<file path="src/rtl/pe_part_sum_bcast_ctrl_pkg.sv">
// Shared constants for the partial-sum broadcaster: FSM state encoding,
// output FIFO geometry and default bus widths (match the pe/router buses).
package pe_part_sum_bcast_ctrl_pkg;

  typedef enum logic [1:0] {
    ST_IDLE   = 2'd0,
    ST_ACTIVE = 2'd1,
    ST_DRAIN  = 2'd2
  } state_e;

  localparam int unsigned PSUM_FIFO_DEPTH = 2;
  localparam int unsigned PSUM_FIFO_CNT_W = 2;

  localparam int unsigned DEF_DATA_WIDTH = 16;
  localparam int unsigned DEF_RANK_WIDTH = 6;
  localparam int unsigned DEF_ADDR_WIDTH = 8;
  localparam int unsigned DEF_PIPE_DELAY = 3;

endpackage

</file>
<file path="src/rtl/pe_part_sum_bcast_ctrl_fifo.sv">
// psum_bcast_fifo: 2-entry {addr, data} FIFO for the partial-sum broadcaster.
// Ports:
//   clk, rst_n          clock, synchronous active-low reset
//   clr_i               synchronous clear (pass abort)
//   push_i / din_i      write one entry
//   pop_i  / dout_o     head entry, removed on pop
//   full_o, empty_o     occupancy flags
//   count_o             number of stored entries
module psum_bcast_fifo
  import pe_part_sum_bcast_ctrl_pkg::*;
#(
  parameter type entry_t = logic [7:0]
) (
  input  logic                       clk,
  input  logic                       rst_n,
  input  logic                       clr_i,
  input  logic                       push_i,
  input  logic                       pop_i,
  input  entry_t                     din_i,
  output entry_t                     dout_o,
  output logic                       full_o,
  output logic                       empty_o,
  output logic [PSUM_FIFO_CNT_W-1:0] count_o
);

  // Depth is fixed at 2, so single-bit pointers suffice.
  entry_t                     mem_q [PSUM_FIFO_DEPTH];
  logic                       wr_ptr_q;
  logic                       rd_ptr_q;
  logic [PSUM_FIFO_CNT_W-1:0] cnt_q;
  logic                       push_ok;
  logic                       pop_ok;

  assign full_o  = (cnt_q == PSUM_FIFO_CNT_W'(PSUM_FIFO_DEPTH));
  assign empty_o = (cnt_q == '0);
  assign count_o = cnt_q;
  assign dout_o  = mem_q[rd_ptr_q];
  assign push_ok = push_i && (!full_o || pop_i);
  assign pop_ok  = pop_i && !empty_o;

  // Storage is cleared too so the head reads zero after reset.
  always_ff @(posedge clk) begin
    if (!rst_n || clr_i) begin
      for (int unsigned i = 0; i < PSUM_FIFO_DEPTH; i++) mem_q[i] <= '0;
      wr_ptr_q <= 1'b0;
      rd_ptr_q <= 1'b0;
      cnt_q    <= '0;
    end else begin
      if (push_ok) begin
        mem_q[wr_ptr_q] <= din_i;
        wr_ptr_q        <= ~wr_ptr_q;
      end
      if (pop_ok) rd_ptr_q <= ~rd_ptr_q;
      cnt_q <= cnt_q + PSUM_FIFO_CNT_W'(push_ok) - PSUM_FIFO_CNT_W'(pop_ok);
    end
  end

endmodule

</file>
<file path="src/rtl/pe_part_sum_bcast_ctrl.sv">
// pe_part_sum_bcast_ctrl: counts delayed partial-sum completions, reads the
// finished sums from the output-activation register file (1-cycle latency)
// and streams {base+index, data} to the network interface via valid/ready.
// Optional feature macro: PSUM_BCAST_SKIP_ZERO_EN (drop zero-valued sums).
// Ports:
//   clk, rst_n                 clock, synchronous active-low reset
//   pe_idx                     PE index (informational only)
//   part_sum_done              completion pulse; starts a pass in IDLE
//   rank_no, base_addr         pass length / destination base, sampled on start
//   abort                      synchronous cancel of the current pass
//   busy, fin_tx_part_sum      status, end-of-pass pulse
//   rd_en, rd_addr, rd_data    register-file secondary read port
//   send_valid/ready/data/addr network-interface stream
module pe_part_sum_bcast_ctrl
  import pe_part_sum_bcast_ctrl_pkg::*;
#(
  parameter int unsigned DATA_WIDTH = DEF_DATA_WIDTH,
  parameter int unsigned RANK_WIDTH = DEF_RANK_WIDTH,
  parameter int unsigned ADDR_WIDTH = DEF_ADDR_WIDTH,
  parameter int unsigned PIPE_DELAY = DEF_PIPE_DELAY
) (
  input  logic                  clk,
  input  logic                  rst_n,
  input  logic [5:0]            pe_idx,
  input  logic                  part_sum_done,
  input  logic [RANK_WIDTH-1:0] rank_no,
  input  logic [ADDR_WIDTH-1:0] base_addr,
  input  logic                  abort,
  output logic                  busy,
  output logic                  fin_tx_part_sum,
  output logic                  rd_en,
  output logic [RANK_WIDTH-1:0] rd_addr,
  input  logic [DATA_WIDTH-1:0] rd_data,
  output logic                  send_valid,
  input  logic                  send_ready,
  output logic [DATA_WIDTH-1:0] send_data,
  output logic [ADDR_WIDTH-1:0] send_addr
);

  localparam int unsigned CW = RANK_WIDTH + 1;

  typedef struct packed {
    logic [ADDR_WIDTH-1:0] addr;
    logic [DATA_WIDTH-1:0] data;
  } entry_t;

  state_e                state_q, state_d;
  logic [PIPE_DELAY-1:0] done_sr_q, done_sr_d;
  logic [CW-1:0]         done_cnt_q, done_cnt_d;
  logic [CW-1:0]         rd_cnt_q, rd_cnt_d;
  logic [RANK_WIDTH-1:0] rank_q, rank_d;
  logic [ADDR_WIDTH-1:0] base_q, base_d;
  logic                  infl_q;
  logic [RANK_WIDTH-1:0] infl_idx_q;

  logic                       done_dly;
  logic [CW-1:0]              rank_ext;
  logic                       rd_issue;
  logic                       fin_pulse;
  logic                       fifo_clr;
  logic                       fifo_push;
  logic                       fifo_pop;
  logic                       fifo_full;
  logic                       fifo_empty;
  logic [PSUM_FIFO_CNT_W-1:0] fifo_count;
  logic [2:0]                 occ;
  logic                       credit_ok;
  entry_t                     fifo_din;
  entry_t                     fifo_head;
  logic                       unused_ok;

  assign done_dly = done_sr_q[PIPE_DELAY-1];
  assign rank_ext = CW'(rank_q);
  assign fifo_pop = send_valid && send_ready;

  // Credit counts the slot freed by a pop this cycle, so a steady stream
  // with send_ready high sustains one read per cycle.
  assign occ       = 3'(fifo_count) + 3'(infl_q) - 3'(fifo_pop);
  assign credit_ok = (occ < 3'(PSUM_FIFO_DEPTH));

  // Next-state / output decode
  always_comb begin
    state_d    = state_q;
    done_cnt_d = done_cnt_q;
    rd_cnt_d   = rd_cnt_q;
    rank_d     = rank_q;
    base_d     = base_q;
    done_sr_d  = PIPE_DELAY'({done_sr_q, part_sum_done});
    rd_issue   = 1'b0;
    fin_pulse  = 1'b0;
    fifo_clr   = 1'b0;

    if (state_q != ST_IDLE && done_dly && done_cnt_q < rank_ext)
      done_cnt_d = done_cnt_q + CW'(1);

    case (state_q)
      ST_IDLE: begin
        if (part_sum_done) begin
          done_cnt_d = '0;
          rd_cnt_d   = '0;
          rank_d     = rank_no;
          base_d     = base_addr;
          state_d    = (rank_no == '0) ? ST_DRAIN : ST_ACTIVE;
        end
      end
      ST_ACTIVE: begin
        if (done_cnt_q > rd_cnt_q && rd_cnt_q < rank_ext && credit_ok) begin
          rd_issue = 1'b1;
          rd_cnt_d = rd_cnt_q + CW'(1);
          if (rd_cnt_q == rank_ext - CW'(1)) state_d = ST_DRAIN;
        end
      end
      ST_DRAIN: begin
        if (fifo_empty && !infl_q) begin
          fin_pulse = 1'b1;
          state_d   = ST_IDLE;
        end
      end
      default: state_d = ST_IDLE;
    endcase

    // Abort wins over everything, including a same-cycle start.
    if (abort) begin
      state_d    = ST_IDLE;
      done_cnt_d = '0;
      rd_cnt_d   = '0;
      done_sr_d  = '0;
      rd_issue   = 1'b0;
      fin_pulse  = 1'b0;
      fifo_clr   = 1'b1;
    end
  end

  // State and datapath registers
  always_ff @(posedge clk) begin
    if (!rst_n) begin
      state_q    <= ST_IDLE;
      done_sr_q  <= '0;
      done_cnt_q <= '0;
      rd_cnt_q   <= '0;
      rank_q     <= '0;
      base_q     <= '0;
      infl_q     <= 1'b0;
      infl_idx_q <= '0;
    end else begin
      state_q    <= state_d;
      done_sr_q  <= done_sr_d;
      done_cnt_q <= done_cnt_d;
      rd_cnt_q   <= rd_cnt_d;
      rank_q     <= rank_d;
      base_q     <= base_d;
      infl_q     <= rd_issue;
      infl_idx_q <= rd_cnt_q[RANK_WIDTH-1:0];
    end
  end

  // Read return: address wraps modulo 2^ADDR_WIDTH.
`ifdef PSUM_BCAST_SKIP_ZERO_EN
  assign fifo_push = infl_q && !abort && (rd_data != '0);
`else
  assign fifo_push = infl_q && !abort;
`endif
  assign fifo_din.addr = base_q + ADDR_WIDTH'(infl_idx_q);
  assign fifo_din.data = rd_data;

  psum_bcast_fifo #(
    .entry_t (entry_t)
  ) u_fifo (
    .clk     (clk),
    .rst_n   (rst_n),
    .clr_i   (fifo_clr),
    .push_i  (fifo_push),
    .pop_i   (fifo_pop),
    .din_i   (fifo_din),
    .dout_o  (fifo_head),
    .full_o  (fifo_full),
    .empty_o (fifo_empty),
    .count_o (fifo_count)
  );

  assign busy            = (state_q != ST_IDLE);
  assign fin_tx_part_sum = fin_pulse;
  assign rd_en           = rd_issue;
  assign rd_addr         = rd_issue ? rd_cnt_q[RANK_WIDTH-1:0] : '0;
  assign send_valid      = !fifo_empty;
  assign send_data       = fifo_head.data;
  assign send_addr       = fifo_head.addr;

  // pe_idx is informational; full is implied by the credit check.
  assign unused_ok = ^{pe_idx, fifo_full};

endmodule

</file>
<file path="config.mk">
export PLATFORM = asap7
export DESIGN_NAME = pe_part_sum_bcast_ctrl
export DESIGN_NICKNAME = d
export VERILOG_FILES = /design/src/rtl/pe_part_sum_bcast_ctrl_pkg.sv /design/src/rtl/pe_part_sum_bcast_ctrl_fifo.sv /design/src/rtl/pe_part_sum_bcast_ctrl.sv
export SDC_FILE = /design/constraint.sdc
export NUM_CORES = 1
export LEC_CHECK = 0
export BUFFER_PORTS_ARGS = -buffer_cell BUFx4_ASAP7_75t_R
export CAP_MARGIN = 20
export CORE_MARGIN = 1
export CORE_UTILIZATION = 57
export CORNER = BC
export DETAILED_ROUTE_END_ITERATION = 6
export PLACE_DENSITY = 0.81
export SYNTH_ARGS = -nofsm -noshare
export SYNTH_HDL_FRONTEND = slang
export SYNTH_SLANG_ARGS = --single-unit
</file>
<file path="constraint.sdc">
# times in ps, capacitances in fF
create_clock -name clk -period 710 [get_ports clk]
set_clock_uncertainty 10 [all_clocks]
set_input_delay 106.5 -clock clk [delete_from_list [all_inputs] [get_ports clk]]
set_output_delay 106.5 -clock clk [all_outputs]
set_load 3 [all_outputs]
</file>
<file path="asap7_excerpts/config.mk">
# Some lines of asap7/config.mk
# A value set with ?= is a default, which the design's own settings replace.
export DONT_USE_CELLS          = *x1p*_ASAP7* *xp*_ASAP7*
export DONT_USE_CELLS          += SDF* ICG*
export IO_PLACER_H             ?= M4
export IO_PLACER_V             ?= M5
export MIN_ROUTING_LAYER       ?= M2
export MIN_CLK_ROUTING_LAYER   ?= M4
export MAX_ROUTING_LAYER       ?= M7
</file>
<file path="asap7_excerpts/tech.lef">
# Some lines of asap7/lef/asap7_tech_1x_201209.lef
LAYER M1
  TYPE ROUTING ;
  DIRECTION VERTICAL ;
  PITCH 0.036 ;
  WIDTH 0.018 ;
END M1
LAYER M2
  TYPE ROUTING ;
  DIRECTION HORIZONTAL ;
  WIDTH 0.018 ;
  PITCH 0.045 0.036 ;
END M2
LAYER M3
  TYPE ROUTING ;
  DIRECTION VERTICAL ;
  PITCH 0.036 ;
  WIDTH 0.018 ;
END M3
LAYER M4
  TYPE ROUTING ;
  DIRECTION HORIZONTAL ;
  PITCH 0.048 ;
  WIDTH 0.024 ;
END M4
LAYER M5
  TYPE ROUTING ;
  DIRECTION VERTICAL ;
  PITCH 0.048 ;
  WIDTH 0.024 ;
END M5
LAYER M6
  TYPE ROUTING ;
  DIRECTION HORIZONTAL ;
  PITCH 0.064 ;
  WIDTH 0.032 ;
END M6
LAYER M7
  TYPE ROUTING ;
  DIRECTION VERTICAL ;
  PITCH 0.064 ;
  WIDTH 0.032 ;
  TYPE ROUTING ;
  DIRECTION VERTICAL ;
END M7
# Some lines of asap7/lef/asap7sc7p5t_28_R_1x_220121a.lef
SITE asap7sc7p5t
  CLASS CORE ;
  SIZE 0.054 BY 0.270 ;
END asap7sc7p5t
</file>
<file path="asap7_excerpts/setRC.tcl">
# Some lines of asap7/setRC.tcl
# Resistance in kohm and capacitance in fF, per um of wire. Final timing uses extracted values instead.
set_layer_rc -layer M2 -resistance 4.62311E-02 -capacitance 1.84542E-01
set_layer_rc -layer M3 -resistance 3.63251E-02 -capacitance 1.53955E-01
set_layer_rc -layer M4 -resistance 2.03083E-02 -capacitance 1.89434E-01
set_layer_rc -layer M5 -resistance 1.93005E-02 -capacitance 1.71593E-01
set_layer_rc -layer M6 -resistance 1.18619E-02 -capacitance 1.76146E-01
set_layer_rc -layer M7 -resistance 1.25311E-02 -capacitance 1.47030E-01
set_wire_rc -signal -resistance 3.23151E-02 -capacitance 1.73323E-01
set_wire_rc -clock -resistance 5.13971E-02 -capacitance 1.44549E-01
</file>
<file path="asap7_excerpts/cells.lib">
/* Parts of the Liberty data used for synthesis and timing (excerpt, values as in the source).
   Cells: for some kinds of gate, the type with the most instances after synthesis. Some cells of
   the worst setup path after layout are included. Delay tables are given for some arcs of that
   path. All files have the units and conditions of the first. Everything else is left out. */
/* asap7/lib/NLDM/asap7sc7p5t_INVBUF_RVT_FF_nldm_220122.lib.gz */
library (asap7sc7p5t_INVBUF_RVT_FF_nldm_211120) {
  delay_model : table_lookup;
  capacitive_load_unit (1,ff);
  leakage_power_unit : "1pW";
  time_unit : "1ps";
  voltage_unit : "1V";
  nom_temperature : 0;
  nom_voltage : 0.77;
  operating_conditions (PVT_0P77V_0C) {
    process : 1;
    temperature : 0;
    voltage : 0.77;
  }
  lu_table_template (delay_template_7x7_x1) {
    variable_1 : input_net_transition;
    variable_2 : total_output_net_capacitance;
  }
  cell (BUFx4_ASAP7_75t_R) {
    area : 0.10206;
    pin (Y) {
      direction : output;
      function : "A";
      max_capacitance : 184.32;
      timing () {
        related_pin : "A";
        timing_sense : positive_unate;
        timing_type : combinational;
        cell_rise (delay_template_7x7_x1) {
          index_1 ("5, 10, 20, 40, 80, 160, 320");
          index_2 ("2.88, 5.76, 11.52, 23.04, 46.08, 92.16, 184.32");
          values ( \
            "17.9418, 20.6091, 25.1072, 33.219, 48.7811, 79.6383, 141.174", \
            "19.4929, 22.2241, 26.7628, 34.855, 50.4022, 81.2992, 142.764", \
            "22.6094, 25.2545, 29.7397, 37.8495, 53.421, 84.278, 145.832", \
            "27.7883, 30.476, 35.002, 43.107, 58.6292, 89.4103, 150.934", \
            "34.7753, 37.6131, 42.2646, 50.5174, 65.9695, 96.7845, 158.318", \
            "43.6238, 46.7362, 51.6279, 59.911, 75.4447, 106.239, 167.872", \
            "54.4614, 57.9455, 63.2893, 71.9323, 87.4687, 118.128, 179.494" \
          );
        }
      }
    }
    pin (A) {
      direction : input;
      capacitance : 0.581966;
    }
  }
  cell (INVx1_ASAP7_75t_R) {
    area : 0.04374;
    leakage_power () {
      value : 32.6162;
    }
    pin (Y) {
      direction : output;
      function : "!A";
      max_capacitance : 46.08;
    }
    pin (A) {
      direction : input;
      capacitance : 0.683716;
    }
  }
  cell (INVx2_ASAP7_75t_R) {
    area : 0.05832;
    pin (Y) {
      direction : output;
      function : "!A";
      max_capacitance : 92.16;
      timing () {
        related_pin : "A";
        timing_sense : negative_unate;
        timing_type : combinational;
        cell_fall (delay_template_7x7_x1) {
          index_1 ("5, 10, 20, 40, 80, 160, 320");
          index_2 ("1.44, 2.88, 5.76, 11.52, 23.04, 46.08, 92.16");
          values ( \
            "4.47426, 6.20442, 9.5891, 16.3103, 29.6125, 56.3383, 109.688", \
            "5.5889, 7.70026, 11.1566, 17.8942, 31.1912, 57.9566, 111.218", \
            "7.02784, 9.84565, 14.151, 21.0103, 34.3626, 60.9401, 114.352", \
            "8.81972, 12.6278, 18.3764, 26.9845, 40.8532, 67.3162, 120.692", \
            "10.8972, 15.9492, 23.5895, 35.3561, 52.8341, 80.2448, 133.61", \
            "13.0908, 19.7824, 30.0078, 45.5245, 69.041, 104.484, 160.105", \
            "14.6247, 23.7224, 37.5652, 58.4144, 90.0868, 136.842, 207.862" \
          );
        }
      }
    }
    pin (A) {
      direction : input;
      capacitance : 1.32045;
    }
  }
}
/* asap7/lib/NLDM/asap7sc7p5t_OA_RVT_FF_nldm_211120.lib.gz */
library (asap7sc7p5t_OA_RVT_FF_nldm_211120) {
  cell (OA21x2_ASAP7_75t_R) {
    area : 0.10206;
    leakage_power () {
      value : 118.393;
    }
    pin (Y) {
      direction : output;
      function : "(A1 * B) + (A2 * B)";
      max_capacitance : 92.16;
    }
    pin (A1) {
      direction : input;
      capacitance : 0.618357;
    }
    pin (A2) {
      direction : input;
      capacitance : 0.64849;
    }
    pin (B) {
      direction : input;
      capacitance : 0.636321;
    }
  }
}
/* asap7/lib/NLDM/asap7sc7p5t_SIMPLE_RVT_FF_nldm_211120.lib.gz */
library (asap7sc7p5t_SIMPLE_RVT_FF_nldm_250407) {
  lu_table_template (delay_template_7x7) {
    variable_1 : input_net_transition;
    variable_2 : total_output_net_capacitance;
  }
  cell (AND3x1_ASAP7_75t_R) {
    area : 0.08748;
    pin (Y) {
      direction : output;
      function : "(A * B * C)";
      max_capacitance : 46.08;
      timing () {
        related_pin : "C";
        timing_sense : positive_unate;
        timing_type : combinational;
        cell_rise (delay_template_7x7) {
          index_1 ("5, 10, 20, 40, 80, 160, 320");
          index_2 ("0.72, 1.44, 2.88, 5.76, 11.52, 23.04, 46.08");
          values ( \
            "17.1344, 19.7394, 24.1915, 32.1907, 47.435, 77.6336, 137.918", \
            "17.804, 20.4043, 24.8589, 32.8505, 48.1122, 78.3154, 138.603", \
            "19.0026, 21.6116, 26.0782, 34.0846, 49.3432, 79.5548, 139.834", \
            "20.7297, 23.4116, 27.9541, 36.0842, 51.4143, 81.6178, 141.896", \
            "23.4045, 26.1564, 30.7353, 38.9204, 54.353, 84.6764, 144.965", \
            "27.0181, 29.9648, 34.7576, 43.1155, 58.604, 88.9535, 149.403", \
            "31.4445, 34.7351, 39.9432, 48.6956, 64.5387, 95.1238, 155.654" \
          );
        }
      }
    }
    pin (A) {
      direction : input;
      capacitance : 0.653322;
    }
    pin (B) {
      direction : input;
      capacitance : 0.612447;
    }
    pin (C) {
      direction : input;
      capacitance : 0.645417;
    }
  }
  cell (NAND2x1_ASAP7_75t_R) {
    area : 0.08748;
    cell_leakage_power : 73.0228;
    leakage_power () {
      value : 73.0228;
    }
    pin (Y) {
      direction : output;
      function : "(!A) + (!B)";
      max_capacitance : 46.08;
    }
    pin (A) {
      direction : input;
      capacitance : 1.07898;
    }
    pin (B) {
      direction : input;
      capacitance : 1.08055;
    }
  }
}
/* asap7/lib/NLDM/asap7sc7p5t_SEQ_RVT_FF_nldm_220123.lib */
library (asap7sc7p5t_SEQ_RVT_FF_nldm_220123) {
  cell (DFFHQNx1_ASAP7_75t_R) {
    area : 0.2916;
    leakage_power () {
      value : 150.698;
    }
    pin (QN) {
      direction : output;
      function : "IQN";
      max_capacitance : 46.08;
    }
    pin (CLK) {
      direction : input;
      capacitance : 0.52201;
    }
    pin (D) {
      direction : input;
      capacitance : 0.62135;
    }
    ff (IQN,IQNN) {
      clocked_on : "CLK";
      next_state : "!D";
    }
  }
}
</file>
=== Word level (Yosys, flattened, before mapping) ===
Memories as Yosys holds them, arrays and structs flattened. A register that Yosys moved wholly into a read port is not among the register bits.
Cells that the tools add are included.

* Memories kept: 1
* Bits of input ports: 41
* Output and inout port bits: 34
* Memory bits (writable): 48
* Register bits: 44
* Logic and storage cells: 91

{| class="wikitable"
|+ Memory list
! name !! depth !! bits a word !! read ports !! clocked after memory_dff !! write ports !! RTL line !! text
|-
| u_fifo.mem_q || 2 || 24 || 1 || 1 || 2 || pe_part_sum_bcast_ctrl_fifo.sv:27 || <nowiki>entry_t mem_q [PSUM_FIFO_DEPTH];</nowiki>
|}

* Muxes and demuxes: 30
* Equal/unequal tests: 8
* $add $sub $neg: 8
* Magnitude comparators: 4
* Reductions and logical operators: 26
* Bitwise operators: 3

{| class="wikitable"
|+ Operators by type and width
! kind !! number
|-
| $mux W7 || 5
|-
| $mux W24 || 1
|-
| $reduce_or A24 Y1 || 1
|-
| $mux W1 || 16
|-
| $add A7 B1 Y7 const B || 2
|-
| $lt A7 B6 Y1 || 2
|-
| $pmux W7 S2 || 1
|-
| $mux W2 || 5
|-
| $logic_and A1 B1 Y1 || 9
|-
| $add A8 B6 Y8 || 1
|-
| $ne A2 B2 Y1 const B || 4
|-
| $eq A7 B7 Y1 || 1
|-
| $gt A7 B7 Y1 || 1
|-
| $sub A6 B1 Y7 const B || 1
|-
| $logic_not A6 Y1 || 1
|-
| $mux W6 || 1
|-
| $pmux W2 S3 || 1
|-
| $logic_not A1 Y1 || 5
|-
| $eq A2 B2 Y1 const B || 2
|-
| $logic_not A2 Y1 || 2
|-
| $reduce_and A4 Y1 || 1
|-
| $reduce_bool A2 Y1 || 2
|-
| $add A2 B1 Y3 || 1
|-
| $lt A3 B2 Y1 const B || 1
|-
| other kinds (9) || 12
|}

=== Depth between registers and ports, before layout ===
* Word-level depth: 10
* Mapped depth: 12
* Gate-level depth less buffers: 12

=== By module ===
Synthesis repeated with hierarchy kept, for this count alone.

* Cells, all modules: 548
* Area, all modules: 70.363 um2

{| class="wikitable"
|+ By module, submodules not included
! module !! cells an instance !! instances !! area an instance (um2) !! seq. area each (um2)
|-
| psum_bcast_fifo || 274 || 1 || 35.852 || 15.455
|-
| pe_part_sum_bcast_ctrl || 274 || 1 || 34.511 || 11.664
|}

=== Worst setup path before layout ===
Ideal clock, no wire load.

* Path type: input -> output
* Start: input port send_ready
* End: output port rd_addr[0]
* Buffers on the path: 0
* Stages: 5
* Setup slack: 368.0 ps
* Data required time: 593.5 ps
* Arrival time: 225.5 ps
* Cell sequence: AO21x1 > AO21x1 > AND4x2 > AND4x2 > AND3x1

* Cells in the longest elaborated chain, start to end: 8

{| class="wikitable"
|+ RTL lines
! element !! RTL line !! text
|-
| start, declared || pe_part_sum_bcast_ctrl.sv:35 || <nowiki>input logic send_ready,</nowiki>
|-
| $logic_and A1 B1 Y1 || pe_part_sum_bcast_ctrl.sv:74 || <nowiki>assign fifo_pop = send_valid && send_ready;</nowiki>
|-
| $sub A3 B1 Y3 || pe_part_sum_bcast_ctrl.sv:78 || <nowiki>assign occ = 3'(fifo_count) + 3'(infl_q) - 3'(fifo_pop);</nowiki>
|-
| $lt A3 B2 Y1 || pe_part_sum_bcast_ctrl.sv:79 || <nowiki>assign credit_ok = (occ < 3'(PSUM_FIFO_DEPTH));</nowiki>
|-
| $logic_and A1 B1 Y1 || pe_part_sum_bcast_ctrl.sv:107 || <nowiki>if (done_cnt_q > rd_cnt_q && rd_cnt_q < rank_ext && credit_ok) begin</nowiki>
|-
| $mux W1 || pe_part_sum_bcast_ctrl.sv:107 ||
|-
| $mux W1 || pe_part_sum_bcast_ctrl.sv:96 || <nowiki>case (state_q)</nowiki>
|-
| $mux W1 || pe_part_sum_bcast_ctrl.sv:123 || <nowiki>if (abort) begin</nowiki>
|-
| $mux W6 || pe_part_sum_bcast_ctrl.sv:184 || <nowiki>assign rd_addr = rd_issue ? rd_cnt_q[RANK_WIDTH-1:0] : '0;</nowiki>
|-
| end, declared || pe_part_sum_bcast_ctrl.sv:32 || <nowiki>output logic [RANK_WIDTH-1:0] rd_addr,</nowiki>
|}

No other way between the ends.

=== Worst setup path after layout ===
* Start: register rd_cnt_q[0]
* End: output port rd_addr[5]

* Cells in the longest elaborated chain, start to end: 7
* Elaborated cells between the ends (all ways): 8
* Classes of those cells: order compare: 2; mux: 4; reduce/logical: 2

{| class="wikitable"
|+ RTL lines
! element !! RTL line !! text
|-
| start, declared || pe_part_sum_bcast_ctrl.sv:50 || <nowiki>logic [CW-1:0] rd_cnt_q, rd_cnt_d;</nowiki>
|-
| start signal, assigned || pe_part_sum_bcast_ctrl.sv:149 || <nowiki>rd_cnt_q <= rd_cnt_d;</nowiki>
|-
| $gt A7 B7 Y1 / $lt A7 B6 Y1 (equally long branches) || pe_part_sum_bcast_ctrl.sv:107 ||
|-
| $logic_and A1 B1 Y1 (*) (2 in series) || pe_part_sum_bcast_ctrl.sv:107 ||
|-
| $mux W1 (*) || pe_part_sum_bcast_ctrl.sv:107 ||
|-
| $mux W1 (*) || pe_part_sum_bcast_ctrl.sv:96 ||
|-
| $mux W1 (*) || pe_part_sum_bcast_ctrl.sv:123 ||
|-
| $mux W6 (*) || pe_part_sum_bcast_ctrl.sv:184 ||
|}

Mark *: on every way between the ends. The rest lies on a longest branch, timed or not.

=== The excerpt's cells in the synthesized netlist ===
{| class="wikitable"
|+ Instances and area
! cell type !! number !! total area (um2)
|-
| DFFHQNx1 || 93 || 27.119
|-
| INVx1 || 79 || 3.455
|-
| NAND2x1 || 42 || 3.674
|-
| OA21x2 || 35 || 3.572
|-
| AND3x1 || 25 || 2.187
|-
| INVx2 || 3 || 0.175
|-
| types not in the excerpt (38) || 263 || 30.079
|-
| all cells || 540 || 70.261
|}

=== Worst setup path after layout, arc by arc ===
With extracted wires. A load is pins plus wire; the timer also models wire resistance, so a delay can differ from the table's value at that load.

* Path type: register -> output
* Clock arrival at the launching flip-flop: 48.1 ps

{| class="wikitable"
|+ Arc by arc
! cell type !! arc !! edges !! wire delay to the input (ps) !! input slew (ps) !! fanout !! output load (fF) !! cell delay (ps) !! arrival at the output (ps)
|-
| DFFHQNx1 || CLK to QN || rise to rise || 0.0 || 20.2 || 9 || 8.88 || 63.4 || 111.5
|-
| INVx2 || A to Y || rise to fall || 2.3 || 63.3 || 6 || 5.35 || 19.9 || 133.7
|-
| OA211x2 || C to Y || fall to fall || 0.8 || 27.9 || 1 || 1.25 || 34.4 || 168.9
|-
| OAI22x1 || B1 to Y || fall to rise || 0.1 || 10.7 || 1 || 1.61 || 12.7 || 181.7
|-
| AO31x2 || A1 to Y || rise to rise || 0.2 || 26.5 || 5 || 5.39 || 26.5 || 208.4
|-
| AND4x2 || B to Y || rise to rise || 0.6 || 21.9 || 7 || 5.63 || 36.4 || 245.4
|-
| AND3x1 || C to Y || rise to rise || 0.6 || 25.5 || 1 || 0.72 || 19.5 || 265.5
|-
| BUFx4 || A to Y || rise to rise || 0.1 || 10.1 || 1 || 3.13 || 19.7 || 285.3
|}

* Arrival time: 285.5 ps
* Data required time: 593.5 ps
* Setup slack: 308.0 ps

==> flow_metrics.env <==
export IMPL_routabilityCongestion=0.525
export IMPL_synth_area_top_cells="DFFHQNx1, NAND2x1, OAI22x1"
export IMPL_rows=40
export IMPL_diodes=0
export IMPL_cts_tree="built"
export IMPL_grt_ovfl_total=0
export IMPL_syn_nets=585
export IMPL_pre_cts_slack_ps=327
export IMPL_critPathTopFamily="compound AO/OA/AOI/OAI gates"
export IMPL_clk_latency_ps=48
export IMPL_ioPinCount=75
export IMPL_tightest_slew_ps=203
export IMPL_post_route_period_util_pct=56.6
export IMPL_crit_path_start_kind="register"
export IMPL_nets=632
export IMPL_p_sw_share_pct=25.2
export IMPL_fin_total_pwr_mw=0.361
export IMPL_power_frac_seq_pct=56.3
export IMPL_cts_resized=0
export IMPL_dieArea_sq_um=172
export IMPL_portBuffers=68
export IMPL_post_route_util_pct=65.7
export IMPL_dieWidth_microns=13.1
export IMPL_worst_path_buf_inv=2
export IMPL_grt_max_degree=49
export IMPL_crit_cells=7
export IMPL_grt_pass1_wl_mm=2.00
export IMPL_yosysWarningCount=1
export IMPL_min_path_type="register to register"
export IMPL_p_int_mw=0.270
export IMPL_arrival_ps=286
export IMPL_endpoint_kind="output pin"
export IMPL_synth_area_per_cell_sq_um=0.130
export IMPL_critPathMaxFanout=9
export IMPL_max_slew_margin_pct=36.5
export IMPL_async_flop_share_pct=0
export IMPL_syn_to_final_growth_pct=11.8
export IMPL_synth_top_cell_area_share_pct=38.6
export IMPL_numCtsBuffers=9
export IMPL_max_stage_delay_ps=63
export IMPL_status="finished, final reports clean"
export IMPL_period_needed_ps=402
export IMPL_cts_hold_buf=0
export IMPL_dieHeight_microns=13.1
export IMPL_max_cap_viol_count=0
export IMPL_ys_seq_elements=93
export IMPL_syn_inst=540
export IMPL_fin_ws_ps=308
export IMPL_clockBufferDepth=2
export IMPL_slew_viol_final=0
export IMPL_leakage_nw=51.1
export IMPL_max_freq_mhz=2490
export IMPL_crit_path_top_delay_cell="DFFHQNx1"
export IMPL_reg2reg_slack_ps=437
export IMPL_hold_depth=1
export IMPL_drtPass1Iterations=2
export IMPL_post_drt_wl_per_cell_microns=1.87
export IMPL_hold_viol_final=0
export IMPL_root_buffer="BUFx4"
export IMPL_clkPwrFrac_pct=31.9
export IMPL_htreeDepth=3
export IMPL_switchingPower_mw=0.0910
export IMPL_critPathRequiredTime_ps=594
export IMPL_fin_area_sq_um=78.5
export IMPL_synth_area_sq_um=70.3
export IMPL_ir_drop_mv=2.28
export IMPL_vias=4772
export IMPL_rsz0062_at_grt="no"
export IMPL_drc=0
export IMPL_power_density_mw_per_mm2=4600
export IMPL_vias_per_cell=7.12
export IMPL_grtUsageTotal_pct=8.92
export IMPL_setup_viol=0
export IMPL_cts_setup_buffers=0
export IMPL_ant_nets=0
export IMPL_p_comb_share_pct=11.8
export IMPL_coreArea_sq_um=120
export IMPL_numClockSinks=93
export IMPL_routed_wl_mm=1.25
export IMPL_synth_cell_type_count=44
export IMPL_cp_cell_sequence="INVx2, OA211x2, OAI22x1, AO31x2, AND4x2, AND3x1, BUFx4"
export IMPL_clk_pin_slew_ps=20
export IMPL_drive_above_1_share_pct=35.8
export IMPL_dp_hpwl_microns=895
export IMPL_grt_pass1_vias=4584
export IMPL_synth_flop_cell="DFFHQNx1"
export IMPL_ff2ff_path_depth=12
export IMPL_criticalPathCategory="register to output pin"
export IMPL_tns_ps=0
export IMPL_yosys_area_top_type="DFFHQNx1"
export IMPL_placed_area_sq_um=76.9
export IMPL_synth_seq_area_share_pct=38.6
export IMPL_start_util_pct=58.8
export IMPL_drtIter0Drc=91
## flip-flops by register name, summed over array words and instances (netlist names), named ones only
register         cells
base_q               8
infl_idx_q           6
u_fifo.wr_ptr_q      1
u_fifo.mem_q        48
rank_q               6
rd_cnt_q             7
state_q              2
infl_q               1
done_sr_q            3
u_fifo.count_o       2
done_cnt_q           7
u_fifo.rd_ptr_q      1
## power groups by stage
| stage | clock, mW | combinational (mW) | sequential, mW |
|---|---|---|---|
| global placement | 0 | 0.0420 | 0.211 |
| global route | 0.121 | 0.0442 | 0.203 |
| detailed placement | 0 | 0.0424 | 0.211 |
| CTS | 0.116 | 0.0425 | 0.203 |
| floorplan | 0 | 0.0341 | 0.210 |
| finish | 0.115 | 0.0426 | 0.203 |
## per-stage QoR
step | cells | hold WS, ps
after floorplan | 540 | 22.8
after global placement | 656 | 23.3
after detailed placement | 656 | 23.8
after CTS | 670 | 21.5
after global routing | 670 | 22.0
final | 670 | 21.8
## layout by cell type, fill, tap and decap left out, types with 4 or more instances in the layout
cell type,n
DFFHQNx1,93
INVx1,79
BUFx4,77
NAND2x1,42
OA21x2,35
OR3x1,32
OA211x2,30
OAI21x1,29
OAI22x1,25
AND3x1,25
AND2x2,18
AO21x1,14
XNOR2x2,14
OR2x2,11
NOR2x1,9
XOR2x2,4
AND5x1,4
FAx1,4
## per-layer routing
| metal | global-route usage (%) | vias up | routed length [microns] |
|---|---|---|---|
| M1 | - | 1905 | - |
| M2 | 17.9 | 2590 | 435 |
| M3 | 20.1 | 226 | 673 |
| M4 | 1.99 | 51 | 95 |
| M5 | 3.16 | 0 | 46 |
| M6 | 0 | 0 | 0 |
| M7 | 0 | - | 0 |
## synth_stat cells, types with 18 or more instances
| cell type | instances |
|---|---|
| DFFHQNx1 | 93 |
| OR3x1 | 32 |
| AND3x1 | 25 |
| OA211x2 | 30 |
| OAI22x1 | 25 |
| OAI21x1 | 29 |
| BUFx2 | 26 |
| NAND2x1 | 42 |
| OA21x2 | 35 |
| AND2x2 | 18 |
| INVx1 | 79 |
## final cells by class
| cell class | instances | area, sq um |
|---|---|---|
| fillers | 619 | 41.0 |
| multi-input cells | 332 | 36.8 |
| inverters | 82 | 3.63 |
| clock inverters | 2 | 0.204 |
| well taps | 80 | 2.33 |
| repair buffers | 69 | 7.03 |
| clock buffers | 12 | 1.39 |
| flip-flops and latches | 93 | 27.1 |
## worst paths after layout
| check | start | to |
|---|---|---|
| worst min-delay path | done_sr_q[0] | done_sr_q[1] |
| worst max register to register | base_q[0] | u_fifo.mem_q[1][23] |
| worst max-delay path | rd_cnt_q[0] | rd_addr[5] |
| worst min register to register | done_sr_q[0] | done_sr_q[1] |
## cells by family (layout without fill, tap and decap cells)
| logic type | after synthesis | in the layout | synth area share (%) |
|---|---|---|---|
| flops | 93 | 93 | 38.6 |
| compound gates | 150 | 150 | 25.9 |
| xor+xnor | 22 | 22 | 5.10 |
| simple gates | 154 | 154 | 19.9 |
| buf+inv | 115 | 165 | 8.99 |
| fa+ha+maj | 6 | 6 | 1.54 |
Note: power is estimated with default switching activity, not from simulation.
